$ cat config.mk
export PLATFORM = ihp-sg13g2
export DESIGN_NAME = ttt_game_ctrl
export DESIGN_NICKNAME = d
export VERILOG_FILES = /design/src/rtl/ttt_pkg.sv /design/src/rtl/ttt_line_check.sv /design/src/rtl/ttt_game_ctrl.sv
export SDC_FILE = /design/constraint.sdc
export NUM_CORES = 1
export LEC_CHECK = 0
export BUFFER_PORTS_ARGS = -buffer_cell sg13g2_buf_2
export CAP_MARGIN = 20
export CORE_MARGIN = 25
export CORE_UTILIZATION = 56
export DETAILED_ROUTE_END_ITERATION = 10
export MAX_ROUTING_LAYER = Metal4
export PLACE_DENSITY = 0.9
export SLEW_MARGIN = 20
export SYNTH_ARGS = -nofsm -noshare
export SYNTH_HDL_FRONTEND = slang
export SYNTH_SLANG_ARGS = --single-unit
export TNS_END_PERCENT = 10
$ cat constraint.sdc
create_clock -name freq -period 1.35 [get_ports freq]
set_input_delay 0.2025 -clock freq [delete_from_list [all_inputs] [get_ports freq]]
set_output_delay 0.2025 -clock freq [all_outputs]
set_load 0.02 [all_outputs]
$ cat src/rtl/ttt_pkg.sv
// Shared definitions for the tic-tac-toe controller: mark codes, FSM
// state encoding, the eight winning line masks and a board cell accessor.
package ttt_pkg;

  typedef enum logic [1:0] {
    MARK_EMPTY = 2'd0,
    MARK_X     = 2'd1,
    MARK_O     = 2'd2,
    MARK_DRAW  = 2'd3
  } mark_t;

  typedef enum logic [1:0] {
    ST_PLAY  = 2'd0,
    ST_CHECK = 2'd1,
    ST_OVER  = 2'd2
  } state_t;

  localparam int unsigned N_CELLS = 9;
  localparam int unsigned N_LINES = 8;

  // Cell masks of the eight lines. Index 0..2 rows, 3..5 columns,
  // 6 main diagonal (0,4,8), 7 anti-diagonal (2,4,6).
  localparam logic [N_LINES-1:0][N_CELLS-1:0] WIN_LINES = {
    9'h054, 9'h111, 9'h124, 9'h092, 9'h049, 9'h1C0, 9'h038, 9'h007
  };

  // Mark held by cell k; out-of-range cells read as empty.
  function automatic logic [1:0] cell_of(input logic [17:0] board, input logic [3:0] k);
    logic [1:0] v;
    v = MARK_EMPTY;
    if (k < 4'd9) v = board[2*int'(k) +: 2];
    return v;
  endfunction

endpackage

$ cat src/rtl/ttt_line_check.sv
// Combinational line detector: reports which of the eight lines are fully
// owned by a given mark and the union of their cells.
module ttt_line_check
  import ttt_pkg::*;
(
  input  logic [17:0] board,
  input  logic [1:0]  mark,
  output logic [7:0]  line_hit,
  output logic [8:0]  win_mask
);

  logic [8:0] w_owned;

  // Flag every cell that holds the queried mark.
  always_comb begin
    w_owned = '0;
    for (int k = 0; k < 9; k++) begin
      w_owned[k] = (cell_of(board, 4'(k)) == mark);
    end
  end

  // A line is hit when all its cells are owned; the mask ORs every hit line.
  always_comb begin
    line_hit = '0;
    win_mask = '0;
    for (int l = 0; l < 8; l++) begin
      line_hit[l] = ((WIN_LINES[l] & w_owned) == WIN_LINES[l]);
      if (line_hit[l]) win_mask = win_mask | WIN_LINES[l];
    end
  end

endmodule

$ cat src/rtl/ttt_game_ctrl.sv
// Tic-tac-toe turn sequencer and sole writer of the display board.
// Accepts key moves, alternates players, detects win/draw, optionally
// forfeits idle turns, and freezes until a new game is requested.
module ttt_game_ctrl
  import ttt_pkg::*;
#(
  parameter logic [1:0]  START_MARK   = 2'd1,
  parameter int unsigned TURN_TIMEOUT = 0
)(
  input  logic        freq,
  input  logic        rst,
  input  logic        key_valid,
  input  logic [3:0]  key_cell,
  input  logic        key_new_game,
  output logic [17:0] board,
  output logic [1:0]  turn_mark,
  output logic        move_ack,
  output logic        move_err,
  output logic        turn_skip,
  output logic [3:0]  move_count,
  output logic        game_over,
  output logic [1:0]  winner,
  output logic [8:0]  win_mask
);

  // Anything other than O starts with X.
  localparam logic [1:0] FIRST_MARK = (START_MARK == 2'd2) ? 2'd2 : 2'd1;
  localparam logic       TMO_EN     = (TURN_TIMEOUT > 0);
  localparam int         CNT_W      = (TURN_TIMEOUT > 1) ? $clog2(TURN_TIMEOUT) : 1;
  localparam logic [CNT_W-1:0] CNT_LAST = TMO_EN ? CNT_W'(TURN_TIMEOUT - 1) : '0;

  state_t           r_state,     w_state_nxt;
  logic [17:0]      r_board,     w_board_nxt;
  logic [1:0]       r_turn,      w_turn_nxt;
  logic [3:0]       r_count,     w_count_nxt;
  logic             r_over,      w_over_nxt;
  logic [1:0]       r_winner,    w_winner_nxt;
  logic [8:0]       r_win_mask,  w_win_mask_nxt;
  logic             r_ack,       w_ack_nxt;
  logic             r_err,       w_err_nxt;
  logic             r_skip,      w_skip_nxt;
  logic [CNT_W-1:0] r_tmo_cnt,   w_tmo_cnt_nxt;

  logic [7:0] w_line_hit;
  logic [8:0] w_line_mask;
  logic       w_legal;
  logic       w_expire;
  logic [1:0] w_turn_other;

  ttt_line_check u_line_check (
    .board    (r_board),
    .mark     (r_turn),
    .line_hit (w_line_hit),
    .win_mask (w_line_mask)
  );

  assign w_legal      = key_valid && (key_cell <= 4'd8) && (cell_of(r_board, key_cell) == MARK_EMPTY);
  assign w_expire     = TMO_EN && (r_tmo_cnt == CNT_LAST);
  assign w_turn_other = (r_turn == MARK_X) ? MARK_O : MARK_X;

  // Next-state and next-output logic for the PLAY/CHECK/OVER sequencer.
  always_comb begin
    // NOTE: every next value is defaulted first so no path can infer a latch.
    w_state_nxt    = r_state;
    w_board_nxt    = r_board;
    w_turn_nxt     = r_turn;
    w_count_nxt    = r_count;
    w_over_nxt     = r_over;
    w_winner_nxt   = r_winner;
    w_win_mask_nxt = r_win_mask;
    w_tmo_cnt_nxt  = r_tmo_cnt;
    w_ack_nxt      = 1'b0;
    w_err_nxt      = 1'b0;
    w_skip_nxt     = 1'b0;

    if (key_new_game) begin
      // New game outranks any move on the same cycle; that move is dropped silently.
      w_state_nxt    = ST_PLAY;
      w_board_nxt    = '0;
      w_turn_nxt     = FIRST_MARK;
      w_count_nxt    = '0;
      w_over_nxt     = 1'b0;
      w_winner_nxt   = MARK_EMPTY;
      w_win_mask_nxt = '0;
      w_tmo_cnt_nxt  = '0;
    end else begin
      case (r_state)
        ST_PLAY: begin
          if (w_legal) begin
            // A legal move beats a timeout expiring on the same cycle.
            w_board_nxt[2*int'(key_cell) +: 2] = r_turn;
            w_count_nxt = (r_count == 4'd9) ? r_count : r_count + 4'd1;
            w_ack_nxt   = 1'b1;
            w_state_nxt = ST_CHECK;
          end else if (w_expire) begin
            // Forfeit; an illegal key here is swallowed so only one pulse fires.
            w_turn_nxt    = w_turn_other;
            w_skip_nxt    = 1'b1;
            w_tmo_cnt_nxt = '0;
          end else begin
            w_err_nxt = key_valid;
            if (TMO_EN) w_tmo_cnt_nxt = r_tmo_cnt + 1'b1;
          end
        end
        ST_CHECK: begin
          w_err_nxt = key_valid;
          if (|w_line_hit) begin
            w_state_nxt    = ST_OVER;
            w_over_nxt     = 1'b1;
            w_winner_nxt   = r_turn;
            w_win_mask_nxt = w_line_mask;
          end else if (r_count == 4'd9) begin
            w_state_nxt    = ST_OVER;
            w_over_nxt     = 1'b1;
            w_winner_nxt   = MARK_DRAW;
            w_win_mask_nxt = '0;
          end else begin
            w_state_nxt   = ST_PLAY;
            w_turn_nxt    = w_turn_other;
            w_tmo_cnt_nxt = '0;
          end
        end
        ST_OVER: begin
          w_err_nxt = key_valid;
        end
        default: begin
          w_state_nxt = ST_PLAY;
        end
      endcase
    end
  end

  // State and output registers with synchronous active-low reset.
  always_ff @(posedge freq) begin
    // NOTE: non-blocking assignments so every register samples pre-edge values.
    if (!rst) begin
      r_state    <= ST_PLAY;
      r_board    <= '0;
      r_turn     <= FIRST_MARK;
      r_count    <= '0;
      r_over     <= 1'b0;
      r_winner   <= MARK_EMPTY;
      r_win_mask <= '0;
      r_ack      <= 1'b0;
      r_err      <= 1'b0;
      r_skip     <= 1'b0;
      r_tmo_cnt  <= '0;
    end else begin
      r_state    <= w_state_nxt;
      r_board    <= w_board_nxt;
      r_turn     <= w_turn_nxt;
      r_count    <= w_count_nxt;
      r_over     <= w_over_nxt;
      r_winner   <= w_winner_nxt;
      r_win_mask <= w_win_mask_nxt;
      r_ack      <= w_ack_nxt;
      r_err      <= w_err_nxt;
      r_skip     <= w_skip_nxt;
      r_tmo_cnt  <= w_tmo_cnt_nxt;
    end
  end

  assign board      = r_board;
  assign turn_mark  = r_turn;
  assign move_ack   = r_ack;
  assign move_err   = r_err;
  assign turn_skip  = r_skip;
  assign move_count = r_count;
  assign game_over  = r_over;
  assign winner     = r_winner;
  assign win_mask   = r_win_mask;

endmodule

**Word-level counts from Yosys, hierarchy flattened**

Index checks and enable logic that the tools add are counted.

- Muxes and demuxes: 24
- $lt $le $gt $ge: 2
- Bitwise logic cells: 5
- Shifts and indexed selects: 3
- Equality and inequality tests: 22
- Reduce and logical (&&, ||, !) cells: 14
- Add/subtract/negate cells: 2

Operator list:

| kind | count |
|---|---|
| $mux 9 | 5 |
| $neg 5->33 | 1 |
| $shift 2x33->18 const A | 1 |
| $shiftx 2x33->18 | 1 |
| $eq 3x3->1 const B | 8 |
| $bwmux 18 | 1 |
| $eq 2x2->1 | 9 |
| $shiftx 18x6->2 | 1 |
| $mux 2 | 7 |
| $mux 7 | 2 |
| $mux 8 | 1 |
| $reduce_or 8->1 | 1 |
| $mux 6 | 1 |
| $pmux 2 s3 | 1 |
| $reduce_and 2->1 | 3 |
| $reduce_and 3->1 | 2 |
| $not 1->1 | 5 |
| $add 4x1->4 const B | 1 |
| $eq 2x1->1 const B | 2 |
| $eq 4x4->1 const B | 1 |
| $le 4x4->1 const B | 1 |
| $logic_not 2->1 | 2 |
| $lt 4x4->1 const B | 1 |
| $mux 1 | 4 |
| other kinds (8) | 10 |

- Register bits after elaboration: 40
- Word-level logic and storage cells: 81
- Input bits: 8

**Logic depth before layout (Yosys ltp)**

Gate-level depths: netlist of the first run.

- Word-level depth: 11
- Gate-level depth with buffers: 8
- Mapped depth without buffers: 6

**Hierarchy**

Synthesis of the first run repeated with hierarchy kept, for this count alone.

- Cells, all modules: 281
- Area, all modules: 4393.9 um^2

Modules (own cells, without submodules):

| module | cells each | sequential area each (um^2) | times used | area each (um^2) |
|---|---|---|---|---|
| ttt_game_ctrl | 201 | 1959.6 | 1 | 3512.3 |
| ttt_line_check | 80 | 0.0 | 1 | 881.5 |

**Worst setup path after synthesis of the first run**

No wires, ideal clock.

- Kind: register to register
- Start: reg r_turn[0] (netlist: turn_mark[0])
- End: reg r_turn[1] (netlist: turn_mark[1])
- Slack: 0.044 ns
- Data required time: 1.232 ns
- Cell stages (with the launch flop): 8
- Arrival time: 1.188 ns
- Library setup time: 0.118 ns
- Cells stage by stage: dfrbpq_1 > buf_16 > or3_1 > a22oi_1 > nor4_2 > nand2b_2 > nand4_1 > mux2_1

- Word-level cells in the longest chain between the ends: 5
- Elaborated cells between the ends (all ways): 22
- Classes of those cells: eq/ne: 18; mux: 1; bitwise: 1; reduce/logical: 2

RTL lines:

| element | line | text |
|---|---|---|
| start: declaration | ttt_game_ctrl.sv:34 | `logic [1:0] r_turn, w_turn_nxt;` |
| start signal: assignment | ttt_game_ctrl.sv:151 | `r_turn <= w_turn_nxt;` |
| $eq 2x2->1 | ttt_line_check.sv:18 | `w_owned[k] = (cell_of(board, 4'(k)) == mark);` |
| $eq 3x3->1 | ttt_line_check.sv:27 | `line_hit[l] = ((WIN_LINES[l] & w_owned) == WIN_LINES[l]);` |
| $reduce_or 8->1 | ttt_game_ctrl.sv:107 | `if (\|w_line_hit) begin` |
| $not 1->1 (no source line) | n/a |  |
| $reduce_and 3->1 (no source line) | n/a |  |

Several ways; a longest one is shown, not always the timed one.
A chain may end at the register's enable or synchronous reset.

**Final worst setup path of the first run**

- Start: reg r_turn[0] (netlist: turn_mark[0])
- End: reg r_win_mask[3] (netlist: win_mask[3])

- Word-level cells in the longest chain between the ends: 10
- Elaborated cells between the ends (all ways): 28
- Classes of those cells: eq/ne: 17; mux: 8; reduce/logical: 3

RTL lines:

| element | line | text |
|---|---|---|
| $eq 2x2->1 | ttt_line_check.sv:18 |  |
| $eq 3x3->1 | ttt_line_check.sv:27 |  |
| $mux 6 | ttt_line_check.sv:28 | `if (line_hit[l]) win_mask = win_mask \| WIN_LINES[l];` |
| $mux 9 | ttt_line_check.sv:28 |  |
| $mux 7 | ttt_line_check.sv:28 |  |
| $mux 8 | ttt_line_check.sv:28 |  |
| $mux 9 (2 in a row) | ttt_line_check.sv:28 |  |
| $mux 7 | ttt_line_check.sv:28 |  |
| $mux 9 | ttt_game_ctrl.sv:107 |  |
| end signal: assignment | ttt_game_ctrl.sv:155 | `r_win_mask <= w_win_mask_nxt;` |
| end: declaration | ttt_game_ctrl.sv:38 | `logic [8:0] r_win_mask, w_win_mask_nxt;` |

Several ways; a longest one is shown, not always the timed one.

==> results of run 1 <==
-- cell families (layout without fill, tap and decap cells) --
logic type                count (synthesis)  count (layout)  synth area share, %
xor gates and xnor gates                  6               6                 2.01
and+or+nand+nor                         131             131                 29.5
buffers and inverters                    33             125                 7.45
AOI/OAI and AO/OA                        47              47                 11.6
muxes                                     7               7                 3.85
other                                     2              41                0.335
DFF                                      40              40                 45.2
-- tightest hold or removal path, cell delays in order --
cell and delay, ns:
buf_2 0.08, nand4_1 0.05, a21oi_1 0.06
-- cell usage after synthesis --
library cell  number  area share, %
xor2_1             6            2.0
a21o_1             1           0.29
nor2_1            39            6.5
nand2_1           11            1.8
a221oi_1          10            3.3
inv_1             20            2.5
buf_16             1            1.0
a21oi_1           23            4.8
nor4_1             2           0.50
nor3_1             2           0.42
nand3b_1           1           0.29
buf_4              2           0.67
nor2b_2            1           0.29
buf_8              4            2.2
a21oi_2            1           0.33
and3_1             7            2.1
dfrbpq_1          40             45
nor3_2             1           0.38
mux4_1             2            1.8
nor4_2             3            1.5
o21ai_1            4           0.84
buf_1              5           0.84
or3_1             13            3.8
or3_2              4            1.3
nand2b_2           1           0.33
nand2b_1           4           0.84
tiehi              1           0.17
nor2_2             2           0.50
buf_2              1           0.21
nand4_1            4            1.0
a22oi_1            8            2.0
nand3_1           21            4.4
and4_1             3            1.0
tielo              1           0.17
nor2b_1            4           0.84
mux2_1             5            2.1
or2_1              1           0.21
and2_1             7            1.5
-- worst max-delay path by stage --
stage	startpoint	endpoint	slack (ns)	cells after the start
final	turn_mark[0]$_SDFFE_PP1P_	win_mask[3]$_SDFFE_PP0P_	-0.004	8
after global routing	turn_mark[0]$_SDFFE_PP1P_	win_mask[3]$_SDFFE_PP0P_	-0.1	8
after CTS	turn_mark[0]$_SDFFE_PP1P_	win_mask[6]$_SDFFE_PP0P_	-0.02	9
after detailed placement	turn_mark[1]$_SDFFE_PP0P_	win_mask[0]$_SDFFE_PP0P_	-0.06	8
after global placement	turn_mark[1]$_SDFFE_PP0P_	win_mask[8]$_SDFFE_PP0P_	0.03	8
after floorplan	turn_mark[0]$_SDFFE_PP1P_	turn_mark[1]$_SDFFE_PP0P_	0.04	7
-- flip-flops by register name (all words and copies together), names as in the netlist --
| register | cells |
|---|---|
| move_err | 1 |
| turn_mark | 2 |
| r_state | 2 |
| move_ack | 1 |
| game_over | 1 |
| board | 18 |
| win_mask | 9 |
| winner | 2 |
| move_count | 4 |
-- through the flow --
step	utilization, %	total power (W)	cell area [µm²]
after floorplan	-	0.00172	4620
after global placement	71.2	0.00175	5170
after detailed placement	71.2	0.00175	5170
after CTS	74.0	0.00225	5370
after global routing	75.0	0.00231	5450
final	75.0	0.00225	5450
-- cell type report --
| type | instances | area [µm²] | share of cell area [%] |
|---|---|---|---|
| Timing Repair Buffer | 96 | 885 | 16.2 |
| Inverter | 20 | 109 | 2.00 |
| Sequential cell | 40 | 1970 | 36.2 |
| Multi-Input combinational cell | 191 | 2050 | 37.7 |
| Tie cell | 41 | 298 | 5.46 |
| Clock buffer | 9 | 131 | 2.40 |
-- power breakdown --
part           internal [W]  switching [W]
Sequential          0.00161     0.00000541
Combinational     0.0000548      0.0000772
Clock              0.000244       0.000258
-- routing by layer --
metal	vias up	wire [µm]	global-route usage, %	share of wire [%]
Metal1	1197	-	-	-
Metal3	89	3600	9.01	38
Metal2	1003	5290	19.0	56
Metal4	0	545	0.0936	5.8
Metal5	-	0	-	0
-- what timing repair did --
action / 4_1_cts / 5_1_grt
pin swaps: 11 / 17
setup buffers: 2 / 6
endpoints found under the setup margin: 12 / 27
gates resized for setup: 9 / 15
==> flow_summary_export.csv, run 1 <==
group,metric,value,unit
timing,tightest_slew,0.220,ns
route,drt-total-wl,9440,µm
route,viasPerCell,5.77,
timing,fin_crit_sh,100,%
cells_and_area,most-common-layout-cells,"buf_2, tiehi, nor2_1",
cells_and_area,fillerInstances,328,
worst_setup_path,crit_type,"reg -> reg",
power,p_per_area,412,nW/µm²
timing,timing.fmax,738,MHz
synth,synth.avg_cell_area,16.3,µm²
clocking,htree_levels,3,
floorplanning,dieHeight,138,µm
worst_setup_path,timing.rr.end,"win_mask[3]$_SDFFE_PP0P_",
synth,syn_area,4340,µm²
route,wl_per_cell,23.8,µm
status,outcome,"complete, but fails checks",
placement,dp_cells,380,
timing,fanout_violations,0,
floorplanning,io_pins,47,
worst_setup_path,r2r-start,"turn_mark[0]$_SDFFE_PP1P_",
cells_and_area,stdcell_count,397,
worst_setup_path,critPathMaxStageDelay,0.22,ns
clocking,cts_tree,"built",
cells_and_area,diodes,0,
route,dr_total_vias,2289,
placement,dp_hpwl,7410,µm
synth,ys_seq_area_share,45.2,%
worst_setup_path,crit_path_max_fanout,8,
worst_setup_path,reg2reg_depth,8,
global_route,grt_start_max_net_pins,9,
timing,fin_skew,0.00745,ns
worst_setup_path,reg2reg_slack,-0.004,ns
worst_setup_path,crit_slowest_cell,"dfrbpq_2",
clocking,cts_sinks,40,
clocking,cts_buffer_depth,2,
synth,yosysWarnings,1,
floorplanning,die_x,138,µm
route,dr.pass1.iters,4,
worst_hold_path,hp-start,"key_cell[3]",
clocking,insertion_delay,0.22,ns
global_route,grt_pass1_wl,14800,µm
timing,setup_viol,2,
global_route,grt_antenna_before_repair,0,
placement,gp_congestion,0.605,
worst_setup_path,critical-path-top-delay-family,"simple AND/OR/NAND/NOR gates",
global_route,grt_remaining_overflow,0,
timing,fin_crit,1.35,ns
worst_setup_path,crit_chain,"buf_8, or3_2, a22oi_1, nor4_2, nand2b_2, nand3_1, buf_2, a221oi_1",
power,p_leak,144,nW
worst_hold_path,hp-class,"in -> reg",
floorplanning,coreArea,7260,µm²
flow_run,drv_cap,0,
cells_and_area,layout_commonest_cell,"buf_2",
power,vdd_drop_max,4.69,mV
synth,syn_inst,266,
route,drt_iter0_drc,198,
synth,ys_seq_elements,40,
clocking,clk_pin_slew_worst_paths,0.04,ns
timing,finalMaxSlewViolations,0,
floorplanning,taps,0,
synth,ys_types,38,
worst_setup_path,worstPathArrival,1.43,ns
timing,finalSetupTns,-0.00492,ns
cells_and_area,fin_nets,407,
timing,whs,0.200,ns
worst_setup_path,crit_path_end_kind,"flop",
clocking,ctsHoldBuffers,0,
worst_setup_path,worstSetupStartpointType,"flop",
clocking,cts_buffers,9,
global_route,track_usage,9.33,%
placement,dp_slack,-0.0569,ns
route,antenna_left,0,
cells_and_area,drive_above_1_share,23.9,%
route,drc,0,
floorplanning,rows,22,
timing,rsz0062_at_grt,"yes",
floorplanning,start_util,59.7,%
placement,io_buffers,45,
timing,relSlewSlack,91.2,%
timing,layout_setup_ws,-0.00433,ns
status,violations,"setup timing",
worst_hold_path,min_to,"board[16]$_SDFFE_PP0P_",
worst_setup_path,cp_num_buf_inv,2,
global_route,grt_pass1_vias,2299,
clocking,cts_root_buf,"buf_4",
floorplanning,die_area,19000,µm²
worst_setup_path,required,1.42,ns
timing,hold_violations,0,
cells_and_area,area_delta_synth_final,25.7,%
worst_hold_path,whs_path_depth,3,
Note: power is estimated with default switching activity, not from simulation.
==> run 2: changes to the inputs <==
PLACE_DENSITY = 0.79   (was 0.9)
==> run 2 against run 1 <==
Against the previous run: the run still ends with setup timing unresolved; final cell count down 1.8%; first-iteration DRC count fell by 30%; via count down 5.6%; global-route usage decreased by 0.32 points; die area is the same; combinational power is 5% lower; register-to-register slack got worse by 0.04 ns; largest cell class unchanged; largest power group unchanged; highest routed layer unchanged.
==> flow_summary_export.csv, run 2 (synthesized netlist as in run 1, its figures left out) <==
group,metric,value,unit
worst_hold_path,hp-class,"in -> reg",
worst_setup_path,reg2reg_slack,-0.04,ns
route,drt-total-wl,9090,µm
clocking,insertion_delay,0.22,ns
timing,setup_viol,8,
cells_and_area,diodes,0,
worst_setup_path,crit_type,"reg -> reg",
placement,placed_cell_area,5130,µm²
route,route.metal3.wl,3710,µm
floorplanning,die_area,19000,µm²
timing,rsz0062_at_grt,"yes",
worst_setup_path,worstPathArrival,1.48,ns
power,p_leak,141,nW
power,seqPwrFrac,71.9,%
cells_and_area,drive_above_1_share,22.8,%
power,power.share.switching,15.2,%
global_route,grt_remaining_overflow,0,
worst_hold_path,min_to,"move_err$_SDFF_PP0_",
cells_and_area,fin_nets,400,
clocking,cts_buffers,9,
placement,dp_slack,-0.0549,ns
worst_setup_path,required,1.43,ns
power,power_frac_clock,22.5,%
route,drt_iter0_drc,139,
global_route,grt_antenna_before_repair,0,
route,wl_per_cell,23.3,µm
power,combPwrFrac,5.6,%
global_route,track_usage,9.01,%
cells_and_area,most-common-layout-cells,"buf_2, tiehi, nor2_1",
route,viasPerCell,5.54,
timing,hold_violations,0,
cells_and_area,fillerInstances,361,
worst_setup_path,timing.rr.end,"win_mask[5]$_SDFFE_PP0P_",
clocking,cts_sinks,40,
global_route,grt_start_max_net_pins,9,
global_route,grt_pass1_vias,2224,
timing,relSlewSlack,90.3,%
power,vdd_drop_max,4.06,mV
timing,fin_crit_sh,103,%
global_route,grt.metal4_usage,0.0468,%
timing,layout_setup_ws,-0.0435,ns
worst_setup_path,critical-path-top-delay-family,"simple AND/OR/NAND/NOR gates",
timing,fin_crit,1.39,ns
floorplanning,dieHeight,138,µm
route,antenna_left,0,
worst_setup_path,crit_path_start,"turn_mark[0]$_SDFFE_PP1P_",
power,p_sw,0.000339,W
worst_setup_path,crit_chain,"buf_8, or3_2, a22oi_1, nor4_2, nand2b_2, nand3_1, buf_4, a221oi_1",
cells_and_area,layout_commonest_cell,"buf_2",
route,dr.pass1.iters,4,
route,dr_total_vias,2161,
route,wl_metal2,5130,µm
floorplanning,coreArea,7260,µm²
worst_setup_path,cp_num_buf_inv,2,
clocking,clk_pin_slew_worst_paths,0.05,ns
floorplanning,start_util,59.7,%
clocking,htree_levels,3,
global_route,top_usage_layer,"Metal2",
worst_setup_path,critPathMaxStageDelay,0.25,ns
timing,tightest_slew,0.242,ns
timing,fin_skew,0.00896,ns
clocking,cts_tree,"built",
worst_hold_path,hp-start,"key_valid",
worst_setup_path,r2r-start,"turn_mark[0]$_SDFFE_PP1P_",
route,drc,0,
placement,dp_hpwl,7310,µm
power,p_per_area,417,nW/µm²
cells_and_area,area_delta_synth_final,23.9,%
worst_setup_path,reg2reg_depth,8,
status,violations,"setup timing",
placement,gp_congestion,0.600,
worst_hold_path,whs_path_depth,3,
global_route,grt_use_metal2,17.1,%
global_route,use_metal3,9.67,%
route,wl_metal4,241,µm
cells_and_area,final_area,5370,µm²
floorplanning,rows,22,
worst_setup_path,crit_path_max_fanout,8,
floorplanning,io_pins,47,
timing,finalMaxSlewViolations,0,
timing,timing.fmax,718,MHz
worst_setup_path,worstSetupStartpointType,"flop",
global_route,grt_pass1_wl,14400,µm
clocking,cts_root_buf,"buf_4",
worst_setup_path,crit_slowest_cell,"dfrbpq_2",
worst_setup_path,crit_path_end_kind,"flop",
floorplanning,die_x,138,µm
floorplanning,taps,0,
timing,fanout_violations,0,
cells_and_area,largest_reg_flops,18,
clocking,cts_buffer_depth,2,
placement,io_buffers,45,
power,p_int,0.00190,W
status,outcome,"complete, but fails checks",
flow_run,drv_cap,0,
## run 2: cell types whose count changed in the layout (fill, tap and decap cells not counted), sizes merged
cell,change
buf,-7
## run 2: area by class of cell
class                   count  area [µm²]  area share, %
multi-input cells         191        2050           38.1
flip-flops and latches     40        1970           36.7
repair buffers             89         818           15.2
tie cells                  41         298           5.54
clock buffers               9         131           2.43
inverters                  20         109           2.03
## run 2: routing by layer
metal / up-vias / share of wire, %
Metal4: 0 / 2.7
Metal2: 931 / 56
Metal3: 47 / 41
Metal5: - / 0
Metal1: 1183 / -
## run 2: timing repair
item,CTS,global route
hold buffers,0,0
setup buffers,1,4
endpoints found under the setup margin,14,29
resized for setup,7,14
pin swaps,3,25
## run 2: worst reg2reg max path, stage delays in order, from the launching register on
cell and delay (ns):
dfrbpq_2 0.25, buf_8 0.10, or3_2 0.08, a22oi_1 0.10
nor4_2 0.20, nand2b_2 0.15, nand3_1 0.11, buf_4 0.12
a221oi_1 0.13
## run 2: stage by stage
step                      setup TNS, ns  hold slack [ns]  utilization, %  cells  total power, W
after global placement                0            0.283            70.6    376         0.00174
after global routing              -1.02            0.194            74.0    390         0.00231
final                            -0.250            0.197            74.0    390         0.00224
after floorplan                       0            0.323               -    305         0.00172
after detailed placement         -0.386            0.288            70.6    376         0.00175
after CTS                       -0.0224            0.186            72.7    386         0.00224
## run 2: worst max path at each step
stage | to | cells after the start
4_1_cts | win_mask[7]$_SDFFE_PP0P_ | 8
5_1_grt | win_mask[0]$_SDFFE_PP0P_ | 7
2_1_floorplan | turn_mark[1]$_SDFFE_PP0P_ | 7
3_5_place_dp | win_mask[5]$_SDFFE_PP0P_ | 8
3_3_place_gp | winner[0]$_SDFFE_PP0P_ | 9
6_report | win_mask[5]$_SDFFE_PP0P_ | 8
## run 2: power by group through the flow
stage                     Clock (W)  Combinational, W  Sequential (W)
after floorplan                   0         0.0000842         0.00163
after global placement            0          0.000116         0.00163
after detailed placement          0          0.000118         0.00163
after CTS                  0.000514          0.000120         0.00161
after global routing       0.000560          0.000139         0.00161
final                      0.000503          0.000125         0.00161
==> run 3: changes to the inputs <==
CORE_UTILIZATION = 45   (was 56)
PLACE_DENSITY = 0.65   (was 0.79)
==> run 3 against run 2 <==
Against the previous run: the flow still finishes with violations (setup timing); final area up 1.8%; global-route usage fell by 0.85 points; via count grew 2.5%; sequential share of layout area is 0.67 points lower; final cell count is 3.6% higher; clock-buffer cell count is the same; combinational power about the same; first-iteration DRC count grew 2.2%; power grew 0.53%; wire length rose by 0.58%; critical path depth rose by 2; critical endpoint is now win_mask[6]$_SDFFE_PP0P_; largest cell class unchanged; largest power group unchanged.
==> flow_summary_export.csv, run 3 (synthesized netlist as in run 1, its figures left out) <==
group,metric,value,unit
floorplanning,taps,0,
cells_and_area,layout_commonest_cell,"buf_2",
status,outcome,"complete, but fails checks",
timing,layout_setup_ws,-0.00149,ns
clocking,cts_tree,"built",
route,dr_total_vias,2216,
clocking,cts_root_buf,"buf_4",
cells_and_area,stdcell_count,404,
worst_setup_path,crit_path_start,"turn_mark[0]$_SDFFE_PP1P_",
timing,fin_crit_sh,100,%
cells_and_area,most-common-layout-cells,"buf_2, buf_1, tiehi",
worst_setup_path,reg2reg_depth,10,
flow_run,drv_cap,0,
worst_setup_path,crit_path_max_fanout,6,
timing,fanout_violations,0,
global_route,grt_remaining_overflow,0,
route,drt-total-wl,9140,µm
floorplanning,dieHeight,148,µm
route,wl_per_cell,22.6,µm
cells_and_area,drive_above_1_share,21.5,%
worst_setup_path,crit_path_end_kind,"flop",
clocking,clk_pin_slew_worst_paths,0.04,ns
worst_hold_path,hp-start,"key_valid",
global_route,grt_pass1_wl,14400,µm
route,top_signal_layer_used,"Metal4",
timing,tightest_slew,0.217,ns
placement,dp_cells,386,
worst_hold_path,whs_path_depth,3,
timing,timing.fmax,740,MHz
clocking,cts_buffer_depth,2,
worst_hold_path,hp-class,"in -> reg",
floorplanning,die_area,22000,µm²
worst_setup_path,r2r-start,"turn_mark[0]$_SDFFE_PP1P_",
clocking,cts_buffers,9,
global_route,grt_pass1_vias,2242,
cells_and_area,final_util,59.4,%
timing,hold_violations,0,
floorplanning,coreArea,9210,µm²
route,drc,0,
route,viasPerCell,5.49,
clocking,htree_levels,3,
placement,gp_congestion,0.597,
global_route,grt_antenna_before_repair,0,
clocking,cts_sinks,40,
power,p_per_area,412,nW/µm²
floorplanning,io_pins,47,
clocking,insertion_delay,0.22,ns
cells_and_area,largest_reg_flops,18,
route,route.metal3.wl,3790,µm
worst_setup_path,crit_type,"reg -> reg",
worst_setup_path,required,1.43,ns
power,vdd_drop_max,4.26,mV
placement,dp_hpwl,7290,µm
cells_and_area,area_delta_synth_final,26.1,%
clocking,ctsHoldBuffers,0,
route,wl_metal2,5110,µm
cells_and_area,fin_nets,414,
power,p_leak,252,nW
timing,rsz0062_at_grt,"yes",
status,violations,"setup timing",
timing,finalMaxSlewViolations,0,
global_route,track_usage,8.16,%
placement,io_buffers,45,
power,p_total,0.00225,W
placement,dp_slack,-0.0538,ns
worst_setup_path,worstPathArrival,1.43,ns
cells_and_area,diodes,0,
timing,setup_viol,1,
timing,fin_crit,1.35,ns
cells_and_area,fillerInstances,535,
global_route,grt_start_max_net_pins,9,
timing,fin_skew,0.00539,ns
route,dr.pass1.iters,4,
floorplanning,rows,25,
route,drt_iter0_drc,142,
floorplanning,die_x,148,µm
route,wl_metal4,239,µm
floorplanning,start_util,47.1,%
timing,whs,0.186,ns
route,antenna_left,0,
worst_setup_path,worstSetupStartpointType,"flop",
timing,relSlewSlack,91.3,%
## run 3: power by group
part	switching (W)	internal, W	total [W]
Combinational	0.0000736	0.0000522	0.000126
Sequential	0.00000501	0.00160	0.00161
Clock	0.000271	0.000245	0.000516
## run 3: cell type report
class | count | area, µm² | area share (%)
Sequential cell | 40 | 1970 | 36.0
Tie cell | 41 | 298 | 5.44
Multi-Input combinational cell | 191 | 2040 | 37.3
Clock buffer | 9 | 131 | 2.39
Inverter | 20 | 109 | 1.99
Timing Repair Buffer | 103 | 922 | 16.9
## run 3: what timing repair did
| item | 4_1_cts | 5_1_grt |
|---|---|---|
| setup endpoints to repair | 12 | 20 |
| resized for setup | 1 | 7 |
| pin swaps | 6 | 10 |
| setup buffers | 5 | 4 |
## run 3: path summary, 6_finish.rpt
| check | slack, ns | end |
|---|---|---|
| worst max-delay path | -0.001 | win_mask[6]$_SDFFE_PP0P_ |
| worst min-delay path | 0.19 | move_err$_SDFF_PP0_ |
| worst max register to register | -0.001 | win_mask[6]$_SDFFE_PP0P_ |
| worst min register to register | 0.29 | game_over$_SDFFE_PP0P_ |
## run 3: per-stage QoR
stage          setup TNS (ns)  area (µm²)
2_1_floorplan               0        4620
3_3_place_gp           -0.111        5260
3_5_place_dp           -0.349        5260
4_1_cts                     0        5430
5_1_grt                 -1.11        5470
6_report             -0.00149        5470
## run 3: metal layers
metal | global-route usage [%] | vias up
Metal5 | - | -
Metal4 | 0 | 0
Metal3 | 8.57 | 43
Metal2 | 15.8 | 960
Metal1 | - | 1213
## run 3: worst max-delay path: stages, from the launching register on
cell	delay, ns
dfrbpq_2	0.22
buf_2	0.10
or3_2	0.18
a22oi_1	0.14
buf_1	0.10
buf_1	0.06
buf_1	0.07
buf_1	0.06
nand2_1	0.07
and4_1	0.11
a221oi_1	0.11
